The PDK used here is ASAP7 with modified .lib files: the timing, capacitance and power values were changed, while the .lef, .gds and wire RC files are unchanged. All results below are for the modified .lib, and differ from what the original PDK gives.

==> config.mk <==
export PLATFORM = asap7
export DESIGN_NAME = ecc_scrub_ctrl
export DESIGN_NICKNAME = d
export VERILOG_FILES = /design/src/rtl/ecc_scrub_ctrl.sv
export SDC_FILE = /design/constraint.sdc
export NUM_CORES = 1
export LEC_CHECK = 0
export ABC_AREA = 1
export BC_NLDM_LIB_FILES = /design/modified/asap7sc7p5t_AO_RVT_FF_nldm_211120.lib /design/modified/asap7sc7p5t_INVBUF_RVT_FF_nldm_220122.lib /design/modified/asap7sc7p5t_OA_RVT_FF_nldm_211120.lib /design/modified/asap7sc7p5t_SIMPLE_RVT_FF_nldm_211120.lib /design/modified/asap7sc7p5t_SEQ_RVT_FF_nldm_220123.lib
export BUFFER_PORTS_ARGS = -buffer_cell BUFx4_ASAP7_75t_R
export CAP_MARGIN = 15
export CORE_MARGIN = 1.5
export CORE_UTILIZATION = 25
export CORNER = BC
export CTS_BUF_LIST = BUFx16f_ASAP7_75t_R
export CTS_CLUSTER_DIAMETER = 15
export DETAILED_ROUTE_END_ITERATION = 6
export GPL_TIMING_DRIVEN = 0
export MAX_ROUTING_LAYER = M5
export PLACE_DENSITY_LB_ADDON = 0.1
export SETUP_SLACK_MARGIN = 2.0
export SYNTH_ARGS = -nofsm -noshare
export SYNTH_HDL_FRONTEND = slang
export SYNTH_SLANG_ARGS = --single-unit
export TNS_END_PERCENT = 10
==> constraint.sdc <==
# times in ps, capacitances in fF
create_clock -name clk_i -period 290 [get_ports clk_i]
set_clock_uncertainty 20 [all_clocks]
set_input_delay 58 -clock clk_i [delete_from_list [all_inputs] [get_ports clk_i]]
set_output_delay 58 -clock clk_i [all_outputs]
set_load 5 [all_outputs]
==> src/rtl/ecc_scrub_ctrl.sv <==
// Background ECC scrubber: walks every memory word, decodes it, writes back corrected
// codewords and tallies correctable / uncorrectable words for the pass.
module ecc_scrub_ctrl #(
   parameter int ADDR_WIDTH = 4,
   parameter int CW_WIDTH   = 13,
   parameter int DATA_WIDTH = 8
) (
   input  logic                  clk_i,
   input  logic                  rst_i,
   input  logic                  start_i,
   input  logic                  abort_i,
   output logic                  mem_rd_en_o,
   output logic                  mem_wr_en_o,
   output logic [ADDR_WIDTH-1:0] mem_addr_o,
   output logic [CW_WIDTH-1:0]   mem_wdata_o,
   input  logic [CW_WIDTH-1:0]   mem_rdata_i,
   output logic                  dec_en_o,
   output logic [39:0]           dec_codeword_o,
   input  logic [DATA_WIDTH-1:0] dec_data_i,
   input  logic                  dec_err_detected_i,
   input  logic                  dec_err_corrected_i,
   output logic                  enc_en_o,
   output logic [DATA_WIDTH-1:0] enc_data_o,
   input  logic [39:0]           enc_codeword_i,
   output logic                  busy_o,
   output logic                  done_o,
   output logic                  aborted_o,
   output logic [7:0]            corr_count_o,
   output logic [7:0]            uncorr_count_o,
   output logic                  uncorr_valid_o,
   output logic [ADDR_WIDTH-1:0] uncorr_addr_o
);

   typedef enum logic [3:0] {
      S_IDLE = 4'd0,
      S_RD   = 4'd1,
      S_RDW  = 4'd2,
      S_DEC  = 4'd3,
      S_DECW = 4'd4,
      S_ENC  = 4'd5,
      S_ENCW = 4'd6,
      S_WR   = 4'd7,
      S_NXT  = 4'd8
   } state_t;

   state_t                state_q;
   logic [ADDR_WIDTH-1:0] addr_q;
   logic [CW_WIDTH-1:0]   cw_q;
   logic [DATA_WIDTH-1:0] data_q;
   logic                  abort_pend_q;
   logic                  wr_rec_q;
   logic                  rd_en_q;
   logic                  wr_en_q;
   logic                  dec_en_q;
   logic                  enc_en_q;
   logic                  busy_q;
   logic                  done_q;
   logic                  aborted_q;
   logic [7:0]            corr_q;
   logic [7:0]            uncorr_q;
   logic                  uv_q;
   logic [ADDR_WIDTH-1:0] ua_q;
   logic [7:0]            corr_d;
   logic [7:0]            uncorr_d;
   logic                  enc_cw_unused_s;

   assign enc_cw_unused_s = ^enc_codeword_i[39:CW_WIDTH];

   // Saturating next values for the two error counters.
   always_comb begin
      if (corr_q == 8'hFF) begin
         corr_d = corr_q;
      end else begin
         corr_d = corr_q + 8'd1;
      end
      if (uncorr_q == 8'hFF) begin
         uncorr_d = uncorr_q;
      end else begin
         uncorr_d = uncorr_q + 8'd1;
      end
   end

   // Scrub sequencer; strobes are registered on entry to the state that owns them.
   always_ff @(posedge clk_i) begin
      if (rst_i) begin
         state_q      <= S_IDLE;
         addr_q       <= {ADDR_WIDTH{1'b0}};
         cw_q         <= {CW_WIDTH{1'b0}};
         data_q       <= {DATA_WIDTH{1'b0}};
         abort_pend_q <= 1'b0;
         wr_rec_q     <= 1'b0;
         rd_en_q      <= 1'b0;
         wr_en_q      <= 1'b0;
         dec_en_q     <= 1'b0;
         enc_en_q     <= 1'b0;
         busy_q       <= 1'b0;
         done_q       <= 1'b0;
         aborted_q    <= 1'b0;
         corr_q       <= 8'd0;
         uncorr_q     <= 8'd0;
         uv_q         <= 1'b0;
         ua_q         <= {ADDR_WIDTH{1'b0}};
      end else begin
         rd_en_q   <= 1'b0;
         wr_en_q   <= 1'b0;
         dec_en_q  <= 1'b0;
         enc_en_q  <= 1'b0;
         done_q    <= 1'b0;
         aborted_q <= 1'b0;
         if (abort_i && (state_q != S_IDLE)) begin
            abort_pend_q <= 1'b1;
         end
         case (state_q)
            S_IDLE: begin
               if (start_i) begin
                  state_q      <= S_RD;
                  addr_q       <= {ADDR_WIDTH{1'b0}};
                  corr_q       <= 8'd0;
                  uncorr_q     <= 8'd0;
                  uv_q         <= 1'b0;
                  ua_q         <= {ADDR_WIDTH{1'b0}};
                  abort_pend_q <= 1'b0;
                  busy_q       <= 1'b1;
                  rd_en_q      <= 1'b1;
               end
            end
            S_RD: begin
               state_q <= S_RDW;
            end
            S_RDW: begin
               cw_q     <= mem_rdata_i;
               dec_en_q <= 1'b1;
               state_q  <= S_DEC;
            end
            S_DEC: begin
               state_q <= S_DECW;
            end
            S_DECW: begin
               data_q <= dec_data_i;
               if (dec_err_corrected_i) begin
                  enc_en_q <= 1'b1;
                  state_q  <= S_ENC;
               end else if (dec_err_detected_i) begin
                  uncorr_q <= uncorr_d;
                  if (!uv_q) begin
                     uv_q <= 1'b1;
                     ua_q <= addr_q;
                  end
                  state_q <= S_NXT;
               end else begin
                  state_q <= S_NXT;
               end
            end
            S_ENC: begin
               state_q <= S_ENCW;
            end
            S_ENCW: begin
               cw_q     <= enc_codeword_i[CW_WIDTH-1:0];
               wr_en_q  <= 1'b1;
               wr_rec_q <= 1'b0;
               state_q  <= S_WR;
            end
            // WR spends one recovery cycle after the write strobe before moving on.
            S_WR: begin
               if (!wr_rec_q) begin
                  corr_q   <= corr_d;
                  wr_rec_q <= 1'b1;
               end else begin
                  wr_rec_q <= 1'b0;
                  state_q  <= S_NXT;
               end
            end
            S_NXT: begin
               if (abort_pend_q || abort_i) begin
                  abort_pend_q <= 1'b0;
                  aborted_q    <= 1'b1;
                  busy_q       <= 1'b0;
                  state_q      <= S_IDLE;
               end else if (addr_q == {ADDR_WIDTH{1'b1}}) begin
                  done_q  <= 1'b1;
                  busy_q  <= 1'b0;
                  state_q <= S_IDLE;
               end else begin
                  addr_q  <= addr_q + {{(ADDR_WIDTH-1){1'b0}}, 1'b1};
                  rd_en_q <= 1'b1;
                  state_q <= S_RD;
               end
            end
            default: begin
               state_q <= S_IDLE;
               busy_q  <= 1'b0;
            end
         endcase
      end
   end

   assign mem_rd_en_o    = rd_en_q;
   assign mem_wr_en_o    = wr_en_q;
   assign mem_addr_o     = addr_q;
   assign mem_wdata_o    = cw_q;
   assign dec_en_o       = dec_en_q;
   assign dec_codeword_o = {{(40-CW_WIDTH){1'b0}}, cw_q};
   assign enc_en_o       = enc_en_q;
   assign enc_data_o     = data_q;
   assign busy_o         = busy_q;
   assign done_o         = done_q;
   assign aborted_o      = aborted_q;
   assign corr_count_o   = corr_q;
   assign uncorr_count_o = uncorr_q;
   assign uncorr_valid_o = uv_q;
   assign uncorr_addr_o  = ua_q;

endmodule
==> asap7_excerpts/config.mk <==
# Some lines of asap7/config.mk
# A value set with ?= is a default, which the design's own settings replace.
export DONT_USE_CELLS          = *x1p*_ASAP7* *xp*_ASAP7*
export DONT_USE_CELLS          += SDF* ICG*
export MIN_ROUTING_LAYER       ?= M2
export MIN_CLK_ROUTING_LAYER   ?= M4
export MAX_ROUTING_LAYER       ?= M7
==> asap7_excerpts/tech.lef <==
# Some lines of asap7/lef/asap7_tech_1x_201209.lef
LAYER M1
  TYPE ROUTING ;
  DIRECTION VERTICAL ;
  PITCH 0.036 ;
  WIDTH 0.018 ;
END M1
LAYER M2
  TYPE ROUTING ;
  DIRECTION HORIZONTAL ;
  WIDTH 0.018 ;
  PITCH 0.045 0.036 ;
END M2
LAYER M3
  TYPE ROUTING ;
  DIRECTION VERTICAL ;
  PITCH 0.036 ;
  WIDTH 0.018 ;
END M3
LAYER M4
  TYPE ROUTING ;
  DIRECTION HORIZONTAL ;
  PITCH 0.048 ;
  WIDTH 0.024 ;
END M4
LAYER M5
  TYPE ROUTING ;
  DIRECTION VERTICAL ;
  PITCH 0.048 ;
  WIDTH 0.024 ;
END M5
LAYER M6
  TYPE ROUTING ;
  DIRECTION HORIZONTAL ;
  PITCH 0.064 ;
  WIDTH 0.032 ;
END M6
LAYER M7
  TYPE ROUTING ;
  DIRECTION VERTICAL ;
  PITCH 0.064 ;
  WIDTH 0.032 ;
  TYPE ROUTING ;
  DIRECTION VERTICAL ;
END M7
# Some lines of asap7/lef/asap7sc7p5t_28_R_1x_220121a.lef
SITE asap7sc7p5t
  CLASS CORE ;
  SIZE 0.054 BY 0.270 ;
END asap7sc7p5t
==> asap7_excerpts/setRC.tcl <==
# Some lines of asap7/setRC.tcl
# kohm/um and fF/um, for estimates until the routed wires are extracted.
set_layer_rc -layer M2 -resistance 4.62311E-02 -capacitance 1.84542E-01
set_layer_rc -layer M3 -resistance 3.63251E-02 -capacitance 1.53955E-01
set_layer_rc -layer M4 -resistance 2.03083E-02 -capacitance 1.89434E-01
set_layer_rc -layer M5 -resistance 1.93005E-02 -capacitance 1.71593E-01
set_layer_rc -layer M6 -resistance 1.18619E-02 -capacitance 1.76146E-01
set_layer_rc -layer M7 -resistance 1.25311E-02 -capacitance 1.47030E-01
set_wire_rc -signal -resistance 3.23151E-02 -capacitance 1.73323E-01
set_wire_rc -clock -resistance 5.13971E-02 -capacitance 1.44549E-01
==> asap7_excerpts/modified/cells.lib <==
/* Modified .lib (not the original ASAP7 values) */
/* Excerpt of the modified library that the flow read. Cells: for some kinds of gate, the type with
   the most total area after synthesis (run 1). Some cells of the worst setup path after synthesis
   (run 1) are included. Some of that path's arcs have their delay table, with only the index points
   near the path's slews and loads. The other tables are samples, cut to their first index points.
   Units and nominal conditions, the same in each file, are given once. Other cells, attributes and
   tables are omitted. */
/* /design/modified/asap7sc7p5t_AO_RVT_FF_nldm_211120.lib (modified) */
library (asap7sc7p5t_AO_RVT_FF_nldm_211120) {
  delay_model : table_lookup;
  capacitive_load_unit (1,ff);
  leakage_power_unit : "1pW";
  time_unit : "1ps";
  voltage_unit : "1V";
  nom_voltage : 0.77;
  lu_table_template (delay_template_7x7_x1) {
    variable_1 : input_net_transition;
    variable_2 : total_output_net_capacitance;
  }
  power_lut_template (power_template_7x7_x1) {
    variable_1 : input_transition_time;
    variable_2 : total_output_net_capacitance;
  }
  cell (AOI21x1_ASAP7_75t_R) {
    area : 0.11664;
    leakage_power () {
      value : 105.03;
    }
    pin (Y) {
      direction : output;
      function : "(!A1 * !B) + (!A2 * !B)";
      timing () {
        related_pin : "A1";
        timing_sense : negative_unate;
        timing_type : combinational;
        cell_rise (delay_template_7x7_x1) {
          index_1 ("5, 10");
          index_2 ("0.36, 0.72, 1.44");
          values ( \
            "7.75858, 9.10568, 11.6724", \
            "8.98086, 10.4784, 13.0896" \
          );
        }
      }
      internal_power () {
        related_pin : "B";
        when : "(!A1 * !A2)";
        rise_power (power_template_7x7_x1) {
          index_1 ("5, 10, 20");
          index_2 ("0.36, 0.72");
          values ( \
            "0.548912, 0.556994", \
            "0.539674, 0.544158", \
            "0.546849, 0.548452" \
          );
        }
      }
    }
    pin (A1) {
      direction : input;
      capacitance : 1.2026;
    }
    pin (A2) {
      direction : input;
      capacitance : 1.05708;
    }
    pin (B) {
      direction : input;
      capacitance : 1.20437;
    }
  }
}
/* /design/modified/asap7sc7p5t_INVBUF_RVT_FF_nldm_220122.lib (modified) */
library (asap7sc7p5t_INVBUF_RVT_FF_nldm_211120) {
  lu_table_template (delay_template_7x7_x1) {
    variable_1 : input_net_transition;
    variable_2 : total_output_net_capacitance;
  }
  power_lut_template (power_template_7x7_x1) {
    variable_1 : input_transition_time;
    variable_2 : total_output_net_capacitance;
  }
  cell (BUFx2_ASAP7_75t_R) {
    area : 0.0729;
    leakage_power () {
      value : 69.5829;
    }
    pin (Y) {
      direction : output;
      function : "A";
      timing () {
        related_pin : "A";
        timing_sense : positive_unate;
        timing_type : combinational;
        cell_rise (delay_template_7x7_x1) {
          index_1 ("5, 10, 20");
          index_2 ("1.44, 2.88");
          values ( \
            "14.8863, 17.5691", \
            "16.675, 19.351", \
            "19.8449, 22.5042" \
          );
        }
      }
      internal_power () {
        related_pin : "A";
        rise_power (power_template_7x7_x1) {
          index_1 ("5, 10, 20");
          index_2 ("1.44, 2.88, 5.76");
          values ( \
            "0.274875, 0.287419, 0.300732", \
            "0.266647, 0.27757, 0.290244", \
            "0.259661, 0.267292, 0.274082" \
          );
        }
      }
    }
    pin (A) {
      direction : input;
      capacitance : 0.403929;
    }
  }
  cell (INVx1_ASAP7_75t_R) {
    area : 0.04374;
    leakage_power () {
      value : 50.5551;
    }
    pin (Y) {
      direction : output;
      function : "!A";
    }
    pin (A) {
      direction : input;
      capacitance : 0.560647;
    }
  }
  cell (INVx6_ASAP7_75t_R) {
    area : 0.11664;
    pin (Y) {
      direction : output;
      function : "!A";
      timing () {
        related_pin : "A";
        timing_sense : negative_unate;
        timing_type : combinational;
        cell_rise (delay_template_7x7_x1) {
          index_1 ("10, 20");
          index_2 ("5.76, 11.52, 23.04");
          values ( \
            "10.8022, 14.8405, 22.6384", \
            "14.0893, 19.4285, 27.6982" \
          );
        }
      }
    }
    pin (A) {
      direction : input;
      capacitance : 3.17055;
    }
  }
}
/* /design/modified/asap7sc7p5t_OA_RVT_FF_nldm_211120.lib (modified) */
library (asap7sc7p5t_OA_RVT_FF_nldm_211120) {
  lu_table_template (delay_template_7x7_x1) {
    variable_1 : input_net_transition;
    variable_2 : total_output_net_capacitance;
  }
  cell (OA21x2_ASAP7_75t_R) {
    area : 0.10206;
    leakage_power () {
      value : 89.9787;
    }
    pin (Y) {
      direction : output;
      function : "(A1 * B) + (A2 * B)";
    }
    pin (A1) {
      direction : input;
      capacitance : 0.624541;
    }
    pin (A2) {
      direction : input;
      capacitance : 0.654975;
    }
    pin (B) {
      direction : input;
      capacitance : 0.642684;
    }
  }
  cell (OAI21x1_ASAP7_75t_R) {
    area : 0.11664;
    pin (Y) {
      direction : output;
      function : "(!A1 * !A2) + (!B)";
      timing () {
        related_pin : "A1";
        timing_sense : negative_unate;
        timing_type : combinational;
        cell_fall (delay_template_7x7_x1) {
          index_1 ("10, 20");
          index_2 ("2.88, 5.76, 11.52, 23.04");
          values ( \
            "16.6102, 25.2282, 42.2873, 76.2349", \
            "19.1376, 28.0538, 45.2192, 79.245" \
          );
        }
      }
    }
    pin (A1) {
      direction : input;
      capacitance : 1.2516;
    }
    pin (A2) {
      direction : input;
      capacitance : 1.08971;
    }
    pin (B) {
      direction : input;
      capacitance : 1.39268;
    }
  }
}
/* /design/modified/asap7sc7p5t_SIMPLE_RVT_FF_nldm_211120.lib (modified) */
library (asap7sc7p5t_SIMPLE_RVT_FF_nldm_250407) {
  lu_table_template (delay_template_7x7) {
    variable_1 : input_net_transition;
    variable_2 : total_output_net_capacitance;
  }
  cell (AND3x1_ASAP7_75t_R) {
    area : 0.08748;
    cell_leakage_power : 74.7995;
    leakage_power () {
      value : 74.7995;
    }
    pin (Y) {
      direction : output;
      function : "(A * B * C)";
    }
    pin (A) {
      direction : input;
      capacitance : 0.614123;
    }
    pin (B) {
      direction : input;
      capacitance : 0.5757;
    }
    pin (C) {
      direction : input;
      capacitance : 0.606692;
    }
  }
  cell (AND3x2_ASAP7_75t_R) {
    area : 0.10206;
    pin (Y) {
      direction : output;
      function : "(A * B * C)";
      timing () {
        related_pin : "A";
        timing_sense : positive_unate;
        timing_type : combinational;
        cell_rise (delay_template_7x7) {
          index_1 ("20, 40");
          index_2 ("1.44, 2.88");
          values ( \
            "24.5805, 27.5793", \
            "29.1401, 32.1936" \
          );
        }
      }
    }
    pin (A) {
      direction : input;
      capacitance : 0.614878;
    }
    pin (B) {
      direction : input;
      capacitance : 0.575595;
    }
    pin (C) {
      direction : input;
      capacitance : 0.606787;
    }
  }
  cell (AND3x4_ASAP7_75t_R) {
    area : 0.20412;
    pin (Y) {
      direction : output;
      function : "(A * B * C)";
      timing () {
        related_pin : "C";
        timing_sense : positive_unate;
        timing_type : combinational;
        cell_fall (delay_template_7x7) {
          index_1 ("20, 40");
          index_2 ("2.88, 5.76, 11.52");
          values ( \
            "25.9597, 28.5736, 32.862", \
            "32.5623, 35.212, 39.5374" \
          );
        }
      }
    }
    pin (A) {
      direction : input;
      capacitance : 1.02014;
    }
    pin (B) {
      direction : input;
      capacitance : 0.978267;
    }
    pin (C) {
      direction : input;
      capacitance : 1.01162;
    }
  }
  cell (NAND2x1_ASAP7_75t_R) {
    area : 0.08748;
    cell_leakage_power : 57.688;
    leakage_power () {
      value : 57.688;
    }
    pin (Y) {
      direction : output;
      function : "(!A) + (!B)";
    }
    pin (A) {
      direction : input;
      capacitance : 0.938713;
    }
    pin (B) {
      direction : input;
      capacitance : 0.940078;
    }
  }
  cell (NAND2x2_ASAP7_75t_R) {
    area : 0.1458;
    pin (Y) {
      direction : output;
      function : "(!A) + (!B)";
      timing () {
        related_pin : "B";
        timing_sense : negative_unate;
        timing_type : combinational;
        cell_rise (delay_template_7x7) {
          index_1 ("20, 40, 80");
          index_2 ("1.44, 2.88, 5.76");
          values ( \
            "17.8997, 22.818, 30.6557", \
            "23.7084, 30.1013, 40.389", \
            "32.3954, 40.829, 54.3368" \
          );
        }
      }
    }
    pin (A) {
      direction : input;
      capacitance : 1.82621;
    }
    pin (B) {
      direction : input;
      capacitance : 1.93293;
    }
  }
  cell (NOR2x2_ASAP7_75t_R) {
    area : 0.1458;
    cell_leakage_power : 137.622;
    leakage_power () {
      value : 137.622;
    }
    pin (Y) {
      direction : output;
      function : "(!A * !B)";
      timing () {
        related_pin : "A";
        timing_sense : negative_unate;
        timing_type : combinational;
        cell_fall (delay_template_7x7) {
          index_1 ("10, 20, 40, 80");
          index_2 ("2.88, 5.76");
          values ( \
            "17.8602, 23.92", \
            "22.6548, 29.3849", \
            "29.2468, 37.9793", \
            "38.022, 49.5129" \
          );
        }
      }
    }
    pin (A) {
      direction : input;
      capacitance : 1.4969;
    }
    pin (B) {
      direction : input;
      capacitance : 1.58087;
    }
  }
  cell (OR5x1_ASAP7_75t_R) {
    area : 0.11664;
    cell_leakage_power : 55.6617;
    leakage_power () {
      value : 55.6617;
    }
    pin (Y) {
      direction : output;
      function : "(A) + (B) + (C) + (D) + (E)";
      timing () {
        related_pin : "A";
        timing_sense : positive_unate;
        timing_type : combinational;
        cell_rise (delay_template_7x7) {
          index_1 ("5, 10");
          index_2 ("0.72, 1.44, 2.88");
          values ( \
            "15.7591, 18.5747, 23.6842", \
            "17.756, 20.5713, 25.6931" \
          );
        }
      }
    }
    pin (A) {
      direction : input;
      capacitance : 0.448199;
    }
    pin (B) {
      direction : input;
      capacitance : 0.412758;
    }
    pin (C) {
      direction : input;
      capacitance : 0.411174;
    }
    pin (D) {
      direction : input;
      capacitance : 0.411495;
    }
    pin (E) {
      direction : input;
      capacitance : 0.443703;
    }
  }
  cell (TIELOx1_ASAP7_75t_R) {
    area : 0.04374;
    cell_leakage_power : 1.17726;
    leakage_power () {
      value : 1.17726;
    }
    pin (L) {
      direction : output;
      function : "0";
    }
  }
  cell (XOR2x2_ASAP7_75t_R) {
    area : 0.16038;
    cell_leakage_power : 127.753;
    leakage_power () {
      value : 127.753;
    }
    pin (Y) {
      direction : output;
      function : "(A * !B) + (!A * B)";
      timing () {
        related_pin : "A";
        timing_sense : non_unate;
        timing_type : combinational;
        cell_rise (delay_template_7x7) {
          index_1 ("5, 10");
          index_2 ("1.44, 2.88");
          values ( \
            "24.175, 26.8806", \
            "25.7107, 28.4206" \
          );
        }
      }
    }
    pin (A) {
      direction : input;
      capacitance : 0.846452;
    }
    pin (B) {
      direction : input;
      capacitance : 0.919479;
    }
  }
}
/* /design/modified/asap7sc7p5t_SEQ_RVT_FF_nldm_220123.lib (modified) */
library (asap7sc7p5t_SEQ_RVT_FF_nldm_220123) {
  lu_table_template (delay_template_7x7) {
    variable_1 : input_net_transition;
    variable_2 : total_output_net_capacitance;
  }
  power_lut_template (passive_power_template_7x1) {
    variable_1 : input_transition_time;
  }
  cell (DFFHQNx1_ASAP7_75t_R) {
    area : 0.2916;
    leakage_power () {
      value : 226.047;
    }
    pin (QN) {
      direction : output;
      function : "IQN";
      timing () {
        related_pin : "CLK";
        timing_sense : non_unate;
        timing_type : rising_edge;
        cell_rise (delay_template_7x7) {
          index_1 ("5, 10");
          index_2 ("2.88, 5.76, 11.52");
          values ( \
            "43.3836, 52.6825, 68.96", \
            "44.9536, 54.2735, 70.5643" \
          );
        }
      }
    }
    pin (CLK) {
      direction : input;
      capacitance : 0.433268;
      internal_power () {
        when : "(!D * !QN)";
        fall_power (passive_power_template_7x1) {
          index_1 ("5, 10");
          values ( \
            "0.802932, 0.796451" \
          );
        }
      }
    }
    pin (D) {
      direction : input;
      capacitance : 0.51572;
    }
    ff (IQN,IQNN) {
      clocked_on : "CLK";
      next_state : "!D";
    }
  }
}
# results with the modified .lib
* Word level (Yosys, flattened, before mapping)
Cells that the tools add are included.
** Storage, ports and cells
- Register bits :: 59
- Logic and storage cells :: 111
- Input bits :: 67
** Cells by class
- Eq/ne operators :: 22
- Bitwise operators :: 3
- Multiplexer cells :: 46
- Reductions and logical operators :: 20
- Add/sub/neg operators :: 3
** Operators by type and width (count)
- 8-bit two-way mux :: 6
- 4-bit two-way mux :: 9
- 4-bit one-hot mux with 9 select lines :: 1
- 8-bit one-hot mux with 2 select lines :: 2
- 13-bit one-hot mux with 2 select lines :: 1
- 1-bit two-way mux :: 20
- 2-bit != test (second input constant) :: 10
- 8-bit by 1-bit adder with 8-bit output (second input constant) :: 2
- 4-bit by 3-bit == test with 1-bit output (second input constant) :: 4
- 8-bit == test (second input constant) :: 2
- 4-bit one-hot mux with 2 select lines :: 2
- 4-bit AND reduction :: 3
- 5-bit AND reduction :: 2
- 2-bit nonzero test :: 5
- 4-bit by 2-bit == test with 1-bit output (second input constant) :: 2
- 4-bit == test (second input constant) :: 2
- 1-bit one-hot mux with 2 select lines :: 4
- 7-bit OR reduction :: 1
- 4-bit by 1-bit adder with 4-bit output (second input constant) :: 1
- 4-bit by 1-bit == test with 1-bit output (second input constant) :: 1
- 4-bit zero test :: 1
- 4-bit nonzero test :: 1
- 2-bit OR reduction :: 2
- 3-bit != test (second input constant) :: 1
- 7 further kinds :: 9

* Depth between registers and ports, before layout
Gate-level depths: netlist (run 1).
- Depth in word-level cells :: 5
- Mapped depth :: 9

* Least setup slack after synthesis (run 1)
Ideal clock, no wire load.
- Path kind :: register to register
- Start :: register state_q[1]
- End :: register corr_q[0], in the netlist corr_count_o[0]
- Data arrival time :: 204.8 ps
- Period minus slack after synthesis :: 240.3 ps
- Slack :: 49.7 ps
- Setup time :: 15.5 ps
- Stages on the path, launching flop included :: 7
- Path through :: DFFHQNx1 -> NOR2x2 -> AND3x4 -> INVx6 -> OAI21x1 -> NAND2x2 -> AND3x2
** On the way
- Word-level cells in the longest chain between the ends :: 3
** RTL lines
- from (decl) :: RTL line 46 : state_t state_q;
- from (signal assigned) :: RTL line 86 : state_q <= S_IDLE;
- from (signal assigned) :: RTL line 116 : state_q <= S_RD;
- from (signal assigned) :: RTL line 128 : state_q <= S_RDW;
- 4-bit by 3-bit == test with 1-bit output / 4-bit zero test (equally long branches) :: RTL line 113 : case (state_q)
- 2-bit != test (no source line) / 2-bit nonzero test (equally long branches)
- 4-bit AND reduction (no source line)
- to (signal assigned) :: RTL line 166 : corr_q <= corr_d;
- to (decl) :: RTL line 59 : logic [7:0] corr_q;
Several ways; a longest one is shown, not always the timed one.
A chain may end at the register's enable or synchronous reset.

* Final worst setup path (run 1)
Ends and elaborated chain as after synthesis.

* Use of the excerpt's cells after synthesis (run 1)
** Instances and area
- DFFHQNx1 :: count 59, area 17.204 µm²
- AOI21x1 :: count 39, area 4.549 µm²
- BUFx2 :: count 53, area 3.864 µm²
- AND3x1 :: count 43, area 3.762 µm²
- INVx1 :: count 84, area 3.674 µm²
- OA21x2 :: count 19, area 1.939 µm²
- OAI21x1 :: count 16, area 1.866 µm²
- NOR2x2 :: count 9, area 1.312 µm²
- NAND2x1 :: count 14, area 1.225 µm²
- XOR2x2 :: count 3, area 0.481 µm²
- NAND2x2 :: count 3, area 0.437 µm²
- AND3x4 :: count 1, area 0.204 µm²
- INVx6 :: count 1, area 0.117 µm²
- OR5x1 :: count 1, area 0.117 µm²
- AND3x2 :: count 1, area 0.102 µm²
- TIELOx1 :: count 1, area 0.044 µm²
- other types (17) :: count 98, area 9.987 µm²
- all cells :: count 445, area 50.884 µm²

* Worst setup path after synthesis (run 1), arc by arc
Ideal clock, no wire load.
** Launch
- Path kind :: register to register
- Launch clock arrival :: 0.0 ps
** Arcs
- DFFHQNx1 :: timing arc CLK -> QN, transitions rise -> rise, slew at the input 0.0 ps, fanout 5, output load 3.77 fF, cell delay 44.7 ps, output arrival 44.7 ps
- NOR2x2 :: timing arc A -> Y, transitions rise -> fall, slew at the input 31.5 ps, fanout 5, output load 3.53 fF, cell delay 28.2 ps, output arrival 72.9 ps
- AND3x4 :: timing arc C -> Y, transitions fall -> fall, slew at the input 31.9 ps, fanout 3, output load 4.61 fF, cell delay 31.5 ps, output arrival 104.3 ps
- INVx6 :: timing arc A -> Y, transitions fall -> rise, slew at the input 11.6 ps, fanout 5, output load 6.00 fF, cell delay 11.5 ps, output arrival 115.9 ps
- OAI21x1 :: timing arc A1 -> Y, transitions rise -> fall, slew at the input 13.8 ps, fanout 7, output load 8.28 fF, cell delay 33.8 ps, output arrival 149.6 ps
- NAND2x2 :: timing arc B -> Y, transitions fall -> rise, slew at the input 61.5 ps, fanout 2, output load 1.67 fF, cell delay 29.6 ps, output arrival 179.2 ps
- AND3x2 :: timing arc A -> Y, transitions rise -> rise, slew at the input 33.0 ps, fanout 1, output load 0.52 fF, cell delay 25.6 ps, output arrival 204.8 ps
** End of the path
- Data arrival time :: 204.8 ps
- Required time :: 254.5 ps
- Slack :: 49.7 ps

# results with the modified .lib
==> out/results.ini, run 1 <==
[run_status]
status = complete, no violations

[min_path]
hold_path_class = register to register
hold_depth = 1
min-delay-start = corr_count_o[1]
whs_endpoint = corr_count_o[1]

[clock_network]
cts.sinks = 59
ctsHoldBuffers = 0
clk_latency_ps = 40
clk_path_buf_depth = 2
cts-root-buf = BUFx16f
cts_buffers = 9
h-tree-depth = 3
cts_resized = 0
cts.clk_slew.worst_paths_ps = 8
cts_setup_buffers = 0
cts_tree = done

[placed_design]
post-place-ws_ps = 30.3
gp_congestion = 0.584
place_hpwl_um = 1050
portBuffers = 104

[route]
wl_per_cell_um = 1.86
drt_first_pass_iters = 4
drc = 0
wirelength_um = 1290
first_iter_violations = 40
viasPerCell = 5.66
num_vias = 3929
ant_nets = 0

[yosys]
synth_comb_area_leader = compound AO/OA/AOI/OAI gates
synth-xor-area-share = 0.00946
yosysTopAreaCellShare = 0.338
synth_area_leaders = DFFHQNx1, AOI21x1, BUFx2
synth.largest_area_cell = DFFHQNx1
yosysMostFrequentCell = INVx1
synth_ff_type = DFFHQNx1
ys_seq_elements = 59
yosysSeqAreaShare = 0.338
ys_warn_count = 1
synthArstFlopShare = 0
synthDistinctLibCells = 33
ys_top_cells_by_count = INVx1, DFFHQNx1, BUFx2, AND3x1, AOI21x1
synth_area_um2 = 50.9
yosys.area_share.simple = 0.213
synth_cells = 445
syn_area_per_cell_um2 = 0.114
synth_fa_ha_area_frac = 0
synth-compound-area-share = 0.260

[final_layout]
drive_gt1_frac = 0.439
area_growth_pct = 35.4
nets = 653
diodes = 0

[power_and_ir_drop]
switching_power_uw = 389
p_int_uw = 1020
leakage_uw = 0.0500
clock_power_share = 0.338
irDropWorstVdd_v = 0.00519
p_comb_frac = 0.369
pwr-share-seq = 0.293
p_sw_frac = 0.277
power_density_mw_per_mm2 = 20400

[timing]
fmax_mhz = 3880
setup_viol = 0
worst_slew_pin_slew_ps = 92.1
fin_setup_tns_ps = 0
hold_violations = 0
fin_crit_ps = 258
grt_setup_unrepaired = false
fin_ws_ps = 32.5
slew_viol_final = 0
final.period_utilization = 0.888
slew_headroom = 0.712

[setup_path]
r2r_cells = 6
path_class = register to register
critPathMaxFanout = 7
r2r_end = corr_count_o[0]
cp.required_ps = 299
arrival_ps = 266
start_kind = register
rrSetupSlack_ps = 32
timing.rr.start = state_q[1]
end_kind = register

[grt]
global_route.overflow_total = 0
grt_use_total = 0.0695
grt_max_degree = 11
grt_pass1_wl_um = 2000
grt_pass1_vias = 3908

[floorplanning]
die_x_um = 17.3
fp.dieH_um = 17.3
core_area_um2 = 199
initial_core_util = 0.255
num_rows = 52
pin_count = 160
die_area_um2 = 298

[run]
drv_cap = 0

==> power by group through the flow <==
stage	Combinational (µW)	Sequential, µW	Clock, µW
after detailed placement	523	420	0
after global placement	524	420	0
after floorplan	390	419	0
after CTS	524	412	483
final	520	412	476
after global routing	542	413	494
==> worst max-delay path, cell delays in order (launching register included) <==
cell and delay (ps):
DFFHQNx1 48, NOR2x2 31, AND3x4 33, INVx6 13, OAI21x1 38, NAND2x2 34
AND3x2 27
==> per-layer routing <==
| metal | GRT usage | vias up | wire length (µm) |
|---|---|---|---|
| M1 | - | 1626 | - |
| M6 | - | 0 | 0 |
| M7 | - | - | 0 |
| M3 | 0.0966 | 193 | 575 |
| M4 | 0.0269 | 116 | 90 |
| M2 | 0.105 | 1994 | 492 |
| M5 | 0.0365 | 0 | 136 |
==> through the flow <==
step | cells | utilization | area (µm²) | power, µW | hold WS, ps
2_1_floorplan | 471 | - | 52.0 | 809 | 21.6
3_3_place_gp | 679 | 0.329 | 65.7 | 944 | 23.4
3_5_place_dp | 679 | 0.329 | 65.7 | 944 | 23.6
4_1_cts | 694 | 0.346 | 68.9 | 1420 | 24.3
5_1_grt | 694 | 0.346 | 68.9 | 1450 | 25.6
6_report | 694 | 0.346 | 68.9 | 1410 | 23.5
==> registers in the layout (all words and copies together) (netlist names), 4 cells and up <==
name            cells
mem_wdata_o        13
corr_count_o        8
enc_data_o          8
uncorr_count_o      8
mem_addr_o          4
state_q             4
uncorr_addr_o       4
==> cells by family (layout without fill, tap and decap cells) <==
kind of cell    Yosys count  count (layout)
compound gates          116             116
xor+xnor                  3               3
buf+inv                 155             274
flops                    59              59
other cells               1              27
simple gates            111             111
==> worst max path at each step <==
stage	startpoint	slack (ps)	end
5_1_grt	state_q[1]	23	corr_count_o[0]
3_3_place_gp	state_q[1]	31	corr_count_o[0]
6_report	state_q[1]	32	corr_count_o[0]
4_1_cts	state_q[1]	32	corr_count_o[0]
2_1_floorplan	state_q[1]	50	corr_count_o[0]
3_5_place_dp	state_q[1]	30	corr_count_o[0]
==> placed cells by master, fill, tap and decap left out, types with 2 or more instances in the layout <==
cell type	netlist	final
BUFx3	4	4
AO31x2	2	2
INVx2	8	14
AND3x1	43	43
NAND2x1	14	14
BUFx6f	3	3
NAND2x2	3	3
XOR2x2	3	3
BUFx4	1	105
DFFHQNx1	59	59
AOI211x1	8	8
OAI21x1	16	16
AND2x4	2	2
AO21x1	25	25
AOI21x1	39	39
INVx1	84	84
BUFx16f	0	9
BUFx2	53	53
AND2x2	22	22
NOR2x1	11	11
OA211x2	6	6
NOR2x2	9	9
TIELOx1	1	27
OA21x2	19	19
==> layout make-up <==
class                   instances  area (µm²)
repair buffers                104        10.6
clock buffers                   9        2.89
flip-flops and latches         59        17.2
well taps                     104        3.03
clock inverters                 6       0.350
inverters                      94        4.34
plain buffers                  61        4.75
tie cells                      27        1.18
multi-input cells             230        24.5
fillers                      1060         130
(Power assumes the default switching activity.)
==> run 2, diff against run 1 <==
ABC_AREA = unset   (was 1)
# results with the modified .lib
==> out/results.ini, run 2 <==
[placed_design]
post-place-ws_ps = 1.49  ; -28.8 ps
gp_congestion = 0.559  ; -4.2%
dp_cells = 630  ; -7.2%
portBuffers = 104  ; unchanged
place_hpwl_um = 1000  ; -4.4%

[min_path]
min-delay-start = corr_count_o[7]
hold_path_class = register to register

[grt]
grt_max_degree = 11  ; unchanged
global_route.overflow_total = 0  ; unchanged
grt_pass1_wl_um = 1940  ; -2.6%
grt_pass1_vias = 3517  ; -10%
grt_use_total = 0.0720  ; +0.00244

[setup_path]
rrSetupSlack_ps = 18  ; -15 ps
timing.rr.start = state_q[3]
arrival_ps = 286  ; +19 ps
r2r_end = uncorr_count_o[5]
worst-path-buf-inv = 2  ; +1
end_kind = register
max_stage_delay_ps = 50  ; about the same
start_kind = register
slowest_stage = OR4x2
r2r_cells = 7  ; +1
endpoint = uncorr_count_o[5]
path_class = register to register
critPathMaxFanout = 10  ; +3
crit_chain = BUFx6f -> NAND2x2 -> OR4x2 -> NAND3x2 -> BUFx6f -> NOR3x2 -> AO32x1
cp.required_ps = 303  ; +4 ps
cp_common_cell = BUFx6f
path_delay_family = simple AND/OR/NAND/NOR gates
startpoint = state_q[3]
cp.depth = 7  ; +1

[final_layout]
instances_no_fill = 645  ; -7.1%
largest_register_ffs = 13  ; unchanged
area_growth_pct = 38.2
diodes = 0  ; unchanged
fillers = 960  ; -9.4%
nets = 611  ; -6.4%
final_common_cell = BUFx4
final_cell_mix = BUFx4, INVx1, BUFx2
drive_gt1_frac = 0.497  ; +0.0583

[timing]
final.period_utilization = 0.939  ; +0.0510
hold_violations = 0  ; unchanged
grt_setup_unrepaired = false
fin_ws_ps = 17.7  ; -14.8 ps
slew_headroom = 0.718  ; +0.00611
worst_slew_pin_slew_ps = 90.2  ; -1.95 ps
fmax_mhz = 3670  ; -5.4%
fin_crit_ps = 272  ; +14.8 ps
slew_viol_final = 0  ; unchanged
setup_viol = 0  ; unchanged
fin_setup_tns_ps = 0  ; unchanged

[route]
num_vias = 3834  ; -2.4%
drc = 0  ; unchanged
first_iter_violations = 84  ; +110%
drt_first_pass_iters = 3  ; -1
wl_per_cell_um = 1.99  ; +6.9%
wirelength_um = 1290  ; -0.62%
ant_nets = 0  ; unchanged
viasPerCell = 5.94  ; +5.0%

[floorplanning]
num_rows = 50  ; -3.8%
die_area_um2 = 280  ; -6.2%
pin_count = 160  ; unchanged
core_area_um2 = 184  ; -7.5%
initial_core_util = 0.255  ; about the same
fp.dieH_um = 16.7  ; -3.1%
die_x_um = 16.7  ; -3.1%

[yosys]
synthArstFlopShare = 0  ; unchanged
synth.largest_area_cell = DFFHQNx1
synthDistinctLibCells = 33  ; unchanged
synth_area_um2 = 47.1  ; -7.5%
ys_warn_count = 1  ; unchanged
yosysSeqAreaShare = 0.365  ; +0.0272
syn_area_per_cell_um2 = 0.118  ; +3.0%
synth_ff_type = DFFHQNx1
synth_area_leaders = DFFHQNx1, BUFx2, OA211x2
ys_top_cells_by_count = INVx1, BUFx2, DFFHQNx1, OA211x2, AO21x1
yosysTopAreaCellShare = 0.365  ; +0.0272
synth_cells = 400  ; -10%
yosysMostFrequentCell = INVx1
ys_seq_elements = 59  ; unchanged

[clock_network]
clk_path_buf_depth = 2  ; unchanged
cts.clk_slew.worst_paths_ps = 8  ; about the same
h-tree-depth = 3  ; unchanged
cts_buffers = 9  ; unchanged
cts_tree = done
cts-root-buf = BUFx16f
cts.sinks = 59  ; unchanged
cts_resized = 0  ; unchanged
clk_latency_ps = 39  ; about the same

[run]
drv_cap = 0  ; unchanged

[power_and_ir_drop]
irDropWorstVdd_v = 0.00517  ; -0.46%
leakage_uw = 0.0454  ; -9.1%
power_density_mw_per_mm2 = 18400  ; -10%

[run_status]
status = complete, no violations

## run 2: changes by cell type after synthesis, moves of 9 or more
cell,delta
OAI21x1,-10
NOR2x2,-9
BUFx2,+11
OA211x2,+20
AND3x1,-36
OR4x1,+13
AOI21x1,-27
OR3x1,+15
INVx1,-17
OR2x2,+11
## run 2: cell type report
cell class,instances,area [µm²],area share
Buffer,70,5.37,0.0825
Timing Repair Buffer,107,10.9,0.167
Inverter,67,2.93,0.0450
Tie cell,27,1.18,0.0181
Sequential cell,59,17.2,0.264
Tap cell,100,2.92,0.0448
Multi-Input combinational cell,203,21.5,0.331
Clock inverter,3,0.160,0.00246
Clock buffer,9,2.89,0.0444
## run 2: layer usage
metal | GRT usage | wire [µm] | up-vias
M3 | 0.0942 | 527 | 238
M7 | - | 0 | -
M5 | 0.0239 | 78 | 0
M2 | 0.132 | 570 | 1966
M4 | 0.0227 | 109 | 76
M1 | - | - | 1554
M6 | - | 0 | 0
## run 2: how the worst min path moves through the flow
stage / depth (start not counted) / to
2_1_floorplan: 1 / corr_count_o[7]
3_3_place_gp: 1 / corr_count_o[7]
3_5_place_dp: 1 / corr_count_o[7]
4_1_cts: 2 / enc_en_o
5_1_grt: 2 / enc_en_o
6_report: 1 / corr_count_o[7]
## run 2: logic make-up (layout without fill, tap and decap cells)
logic type,Yosys count,count (layout),share of synthesized area
xor gates and xnor gates,1,1,0.00341
and+or+nand+nor,100,100,0.211
other,1,27,0.000929
DFF,59,59,0.365
buffers and inverters,137,256,0.176
AOI/OAI and AO/OA,102,102,0.243
## run 2: metrics by stage
stage                     utilization  hold slack, ps  area [µm²]  total power (µW)
after floorplan                     -            19.3        48.2               647
after global placement          0.335            21.5        61.8               739
after detailed placement        0.335            21.4        61.8               739
after CTS                       0.351            20.1        64.8              1200
after global routing            0.353            20.3        65.1              1230
final                           0.353            21.3        65.1              1200
## run 2: what timing repair did
action                                  in CTS  in global routing
setup buffers                                0                  3
endpoints found under the setup margin       0                  4
endpoints found under the hold margin        0                  0
hold buffers                                 0                  0
## run 2: power breakdown
| group | internal (µW) | leakage (µW) | total (µW) | switching, µW |
|---|---|---|---|---|
| Sequential | 374 | 0.0145 | 381 | 6.58 |
| Clock | 346 | 0.00247 | 460 | 114 |
| Combinational | 202 | 0.0284 | 355 | 153 |
| Total | 922 | 0.0454 | 1200 | 273 |
==> run 3, diff against run 2 <==
CTS_BUF_LIST = BUFx4_ASAP7_75t_R   (was BUFx16f_ASAP7_75t_R)
# results with the modified .lib
==> out/results.ini, run 3 (synthesis results as in run 2) <==
[run_status]
status = complete, no violations

[placed_design]
gp_congestion = 0.559  ; unchanged
place_area_um2 = 61.8  ; unchanged
post-place-ws_ps = 1.49  ; unchanged
dp_cells = 630  ; unchanged
portBuffers = 104  ; unchanged
place_hpwl_um = 1000  ; unchanged

[final_layout]
fillers = 966  ; +0.63%
seqCellArea_um2 = 17.2  ; unchanged
multi_input_area_um2 = 21.5  ; unchanged
area_growth_pct = 34.1
largest_register_ffs = 13  ; unchanged
final_cell_mix = BUFx4, INVx1, BUFx2
utilization = 0.342  ; -0.0104
nets = 611  ; unchanged
diodes = 0  ; unchanged
final_common_cell = BUFx4
instances_no_fill = 645  ; unchanged
drive_gt1_frac = 0.499  ; +0.00183
fin_area_um2 = 63.2  ; -2.9%

[floorplanning]
fp.dieH_um = 16.7  ; unchanged
die_area_um2 = 280  ; unchanged
num_rows = 50  ; unchanged
die_x_um = 16.7  ; unchanged
pin_count = 160  ; unchanged
core_area_um2 = 184  ; unchanged
initial_core_util = 0.255  ; unchanged

[min_path]
min-delay-start = dec_err_corrected_i
whs_endpoint = enc_en_o
hold_path_class = primary input to register
hold_depth = 2  ; +1

[setup_path]
cp.required_ps = 319  ; +15 ps
worst-path-buf-inv = 2  ; unchanged
critPathMaxFanout = 10  ; unchanged
path_delay_family = simple AND/OR/NAND/NOR gates
path_class = register to register
end_kind = register
start_kind = register
rrSetupSlack_ps = 19  ; +2 ps
timing.rr.start = state_q[3]
arrival_ps = 299  ; +14 ps
startpoint = state_q[3]
r2r_cells = 7  ; unchanged
r2r_end = uncorr_count_o[5]
slowest_stage = OR4x2
max_stage_delay_ps = 50  ; about the same
cp_common_cell = BUFx6f
crit_chain = BUFx6f -> NAND2x2 -> OR4x2 -> NAND3x2 -> BUFx6f -> NOR3x2 -> AO32x1

[timing]
slew_viol_final = 0  ; unchanged
setup_viol = 0  ; unchanged
grt_setup_unrepaired = false
worst_slew_pin_slew_ps = 90.1  ; -0.0731 ps
hold_violations = 0  ; unchanged
fmax_mhz = 3700  ; +0.65%
fin_setup_tns_ps = 0  ; unchanged
fin_ws_ps = 19.4  ; +1.75 ps
fin_crit_ps = 271  ; -1.75 ps
final.period_utilization = 0.933  ; -0.00603
slew_headroom = 0.718  ; about the same

[grt]
global_route.overflow_total = 0  ; unchanged
grt_max_degree = 11  ; unchanged
grt_pass1_wl_um = 1940  ; about the same
grt_pass1_vias = 3513  ; -0.11%
grt_use_total = 0.0721  ; +0.000127

[power_and_ir_drop]
clock_power_share = 0.210  ; -0.175
p_comb_frac = 0.383  ; +0.086
p_int_uw = 675  ; -27%
power_density_mw_per_mm2 = 14700  ; -20%
irDropWorstVdd_v = 0.00322  ; -38%
leakage_uw = 0.0437  ; -3.9%
switching_power_uw = 251  ; -8.2%
pwr-share-seq = 0.407  ; +0.089
p_sw_frac = 0.271  ; +0.0422

[route]
wl_m2_um = 574  ; +0.70%
wl_m4_um = 104  ; -4.6%
ant_nets = 0  ; unchanged
drt_first_pass_iters = 3  ; unchanged
num_vias = 3808  ; -0.68%
viasPerCell = 5.90  ; -0.68%
wl_per_cell_um = 1.99  ; -0.23%
m3_wirelength_um = 525  ; -0.38%
first_iter_violations = 89  ; +6.0%
wirelength_um = 1280  ; -0.23%
drc = 0  ; unchanged

[clock_network]
cts_resized = 0  ; unchanged
ctsHoldBuffers = 0  ; unchanged
cts_setup_buffers = 0  ; unchanged
cts-root-buf = BUFx4
h-tree-depth = 3  ; unchanged
cts_buffers = 9  ; unchanged
clk_path_buf_depth = 2  ; unchanged
cts.clk_slew.worst_paths_ps = 16  ; +8 ps
cts.sinks = 59  ; unchanged
clk_latency_ps = 50  ; +12 ps
cts_tree = done

[run]
drv_cap = 0  ; unchanged

run 3: changes by cell type in the layout (fill, tap and decap cells not counted):
| cell | previous run | this run |
|---|---|---|
| BUFx4 | 104 | 114 |
| INVx1 | 68 | 67 |
| BUFx16f | 9 | 0 |
run 3: worst max-delay path by stage:
stage,depth (start not counted),slack [ps],endpoint
final,7,19,uncorr_count_o[5]
after detailed placement,6,1,uncorr_count_o[3]
after global routing,7,12,uncorr_count_o[5]
after floorplan,7,32,corr_count_o[0]
after global placement,6,0.6,uncorr_count_o[4]
after CTS,7,11,uncorr_count_o[3]
run 3: power groups by stage:
stage | Sequential [µW] | Clock [µW] | Combinational, µW
finish | 376 | 194 | 355
global route | 377 | 211 | 367
CTS | 377 | 200 | 351
detailed placement | 388 | 0 | 351
global placement | 389 | 0 | 350
floorplan | 387 | 0 | 260
run 3: layout make-up:
class,count,area share
clock inverter,2,0.00185
clock buffer,10,0.0162
tie,27,0.0187
buffer,70,0.0849
timing repair buffer,107,0.172
sequential,59,0.272
inverter,67,0.0464
multi-input combinational,203,0.341
tap,100,0.0462
run 3: stage by stage:
stage | total power (µW) | hold slack (ps)
after floorplan | 647 | 19.3
after global placement | 739 | 21.5
final | 926 | 8.25
after global routing | 955 | 4.49
after detailed placement | 739 | 21.4
after CTS | 928 | 5.82
run 3: metal layers:
metal	share of wire	vias to the layer above	GRT usage
M7	0	-	-
M6	0	0	-
M5	0.062	0	0.0247
M4	0.081	74	0.0231
M3	0.41	225	0.0934
M2	0.45	1955	0.133
M1	-	1554	-
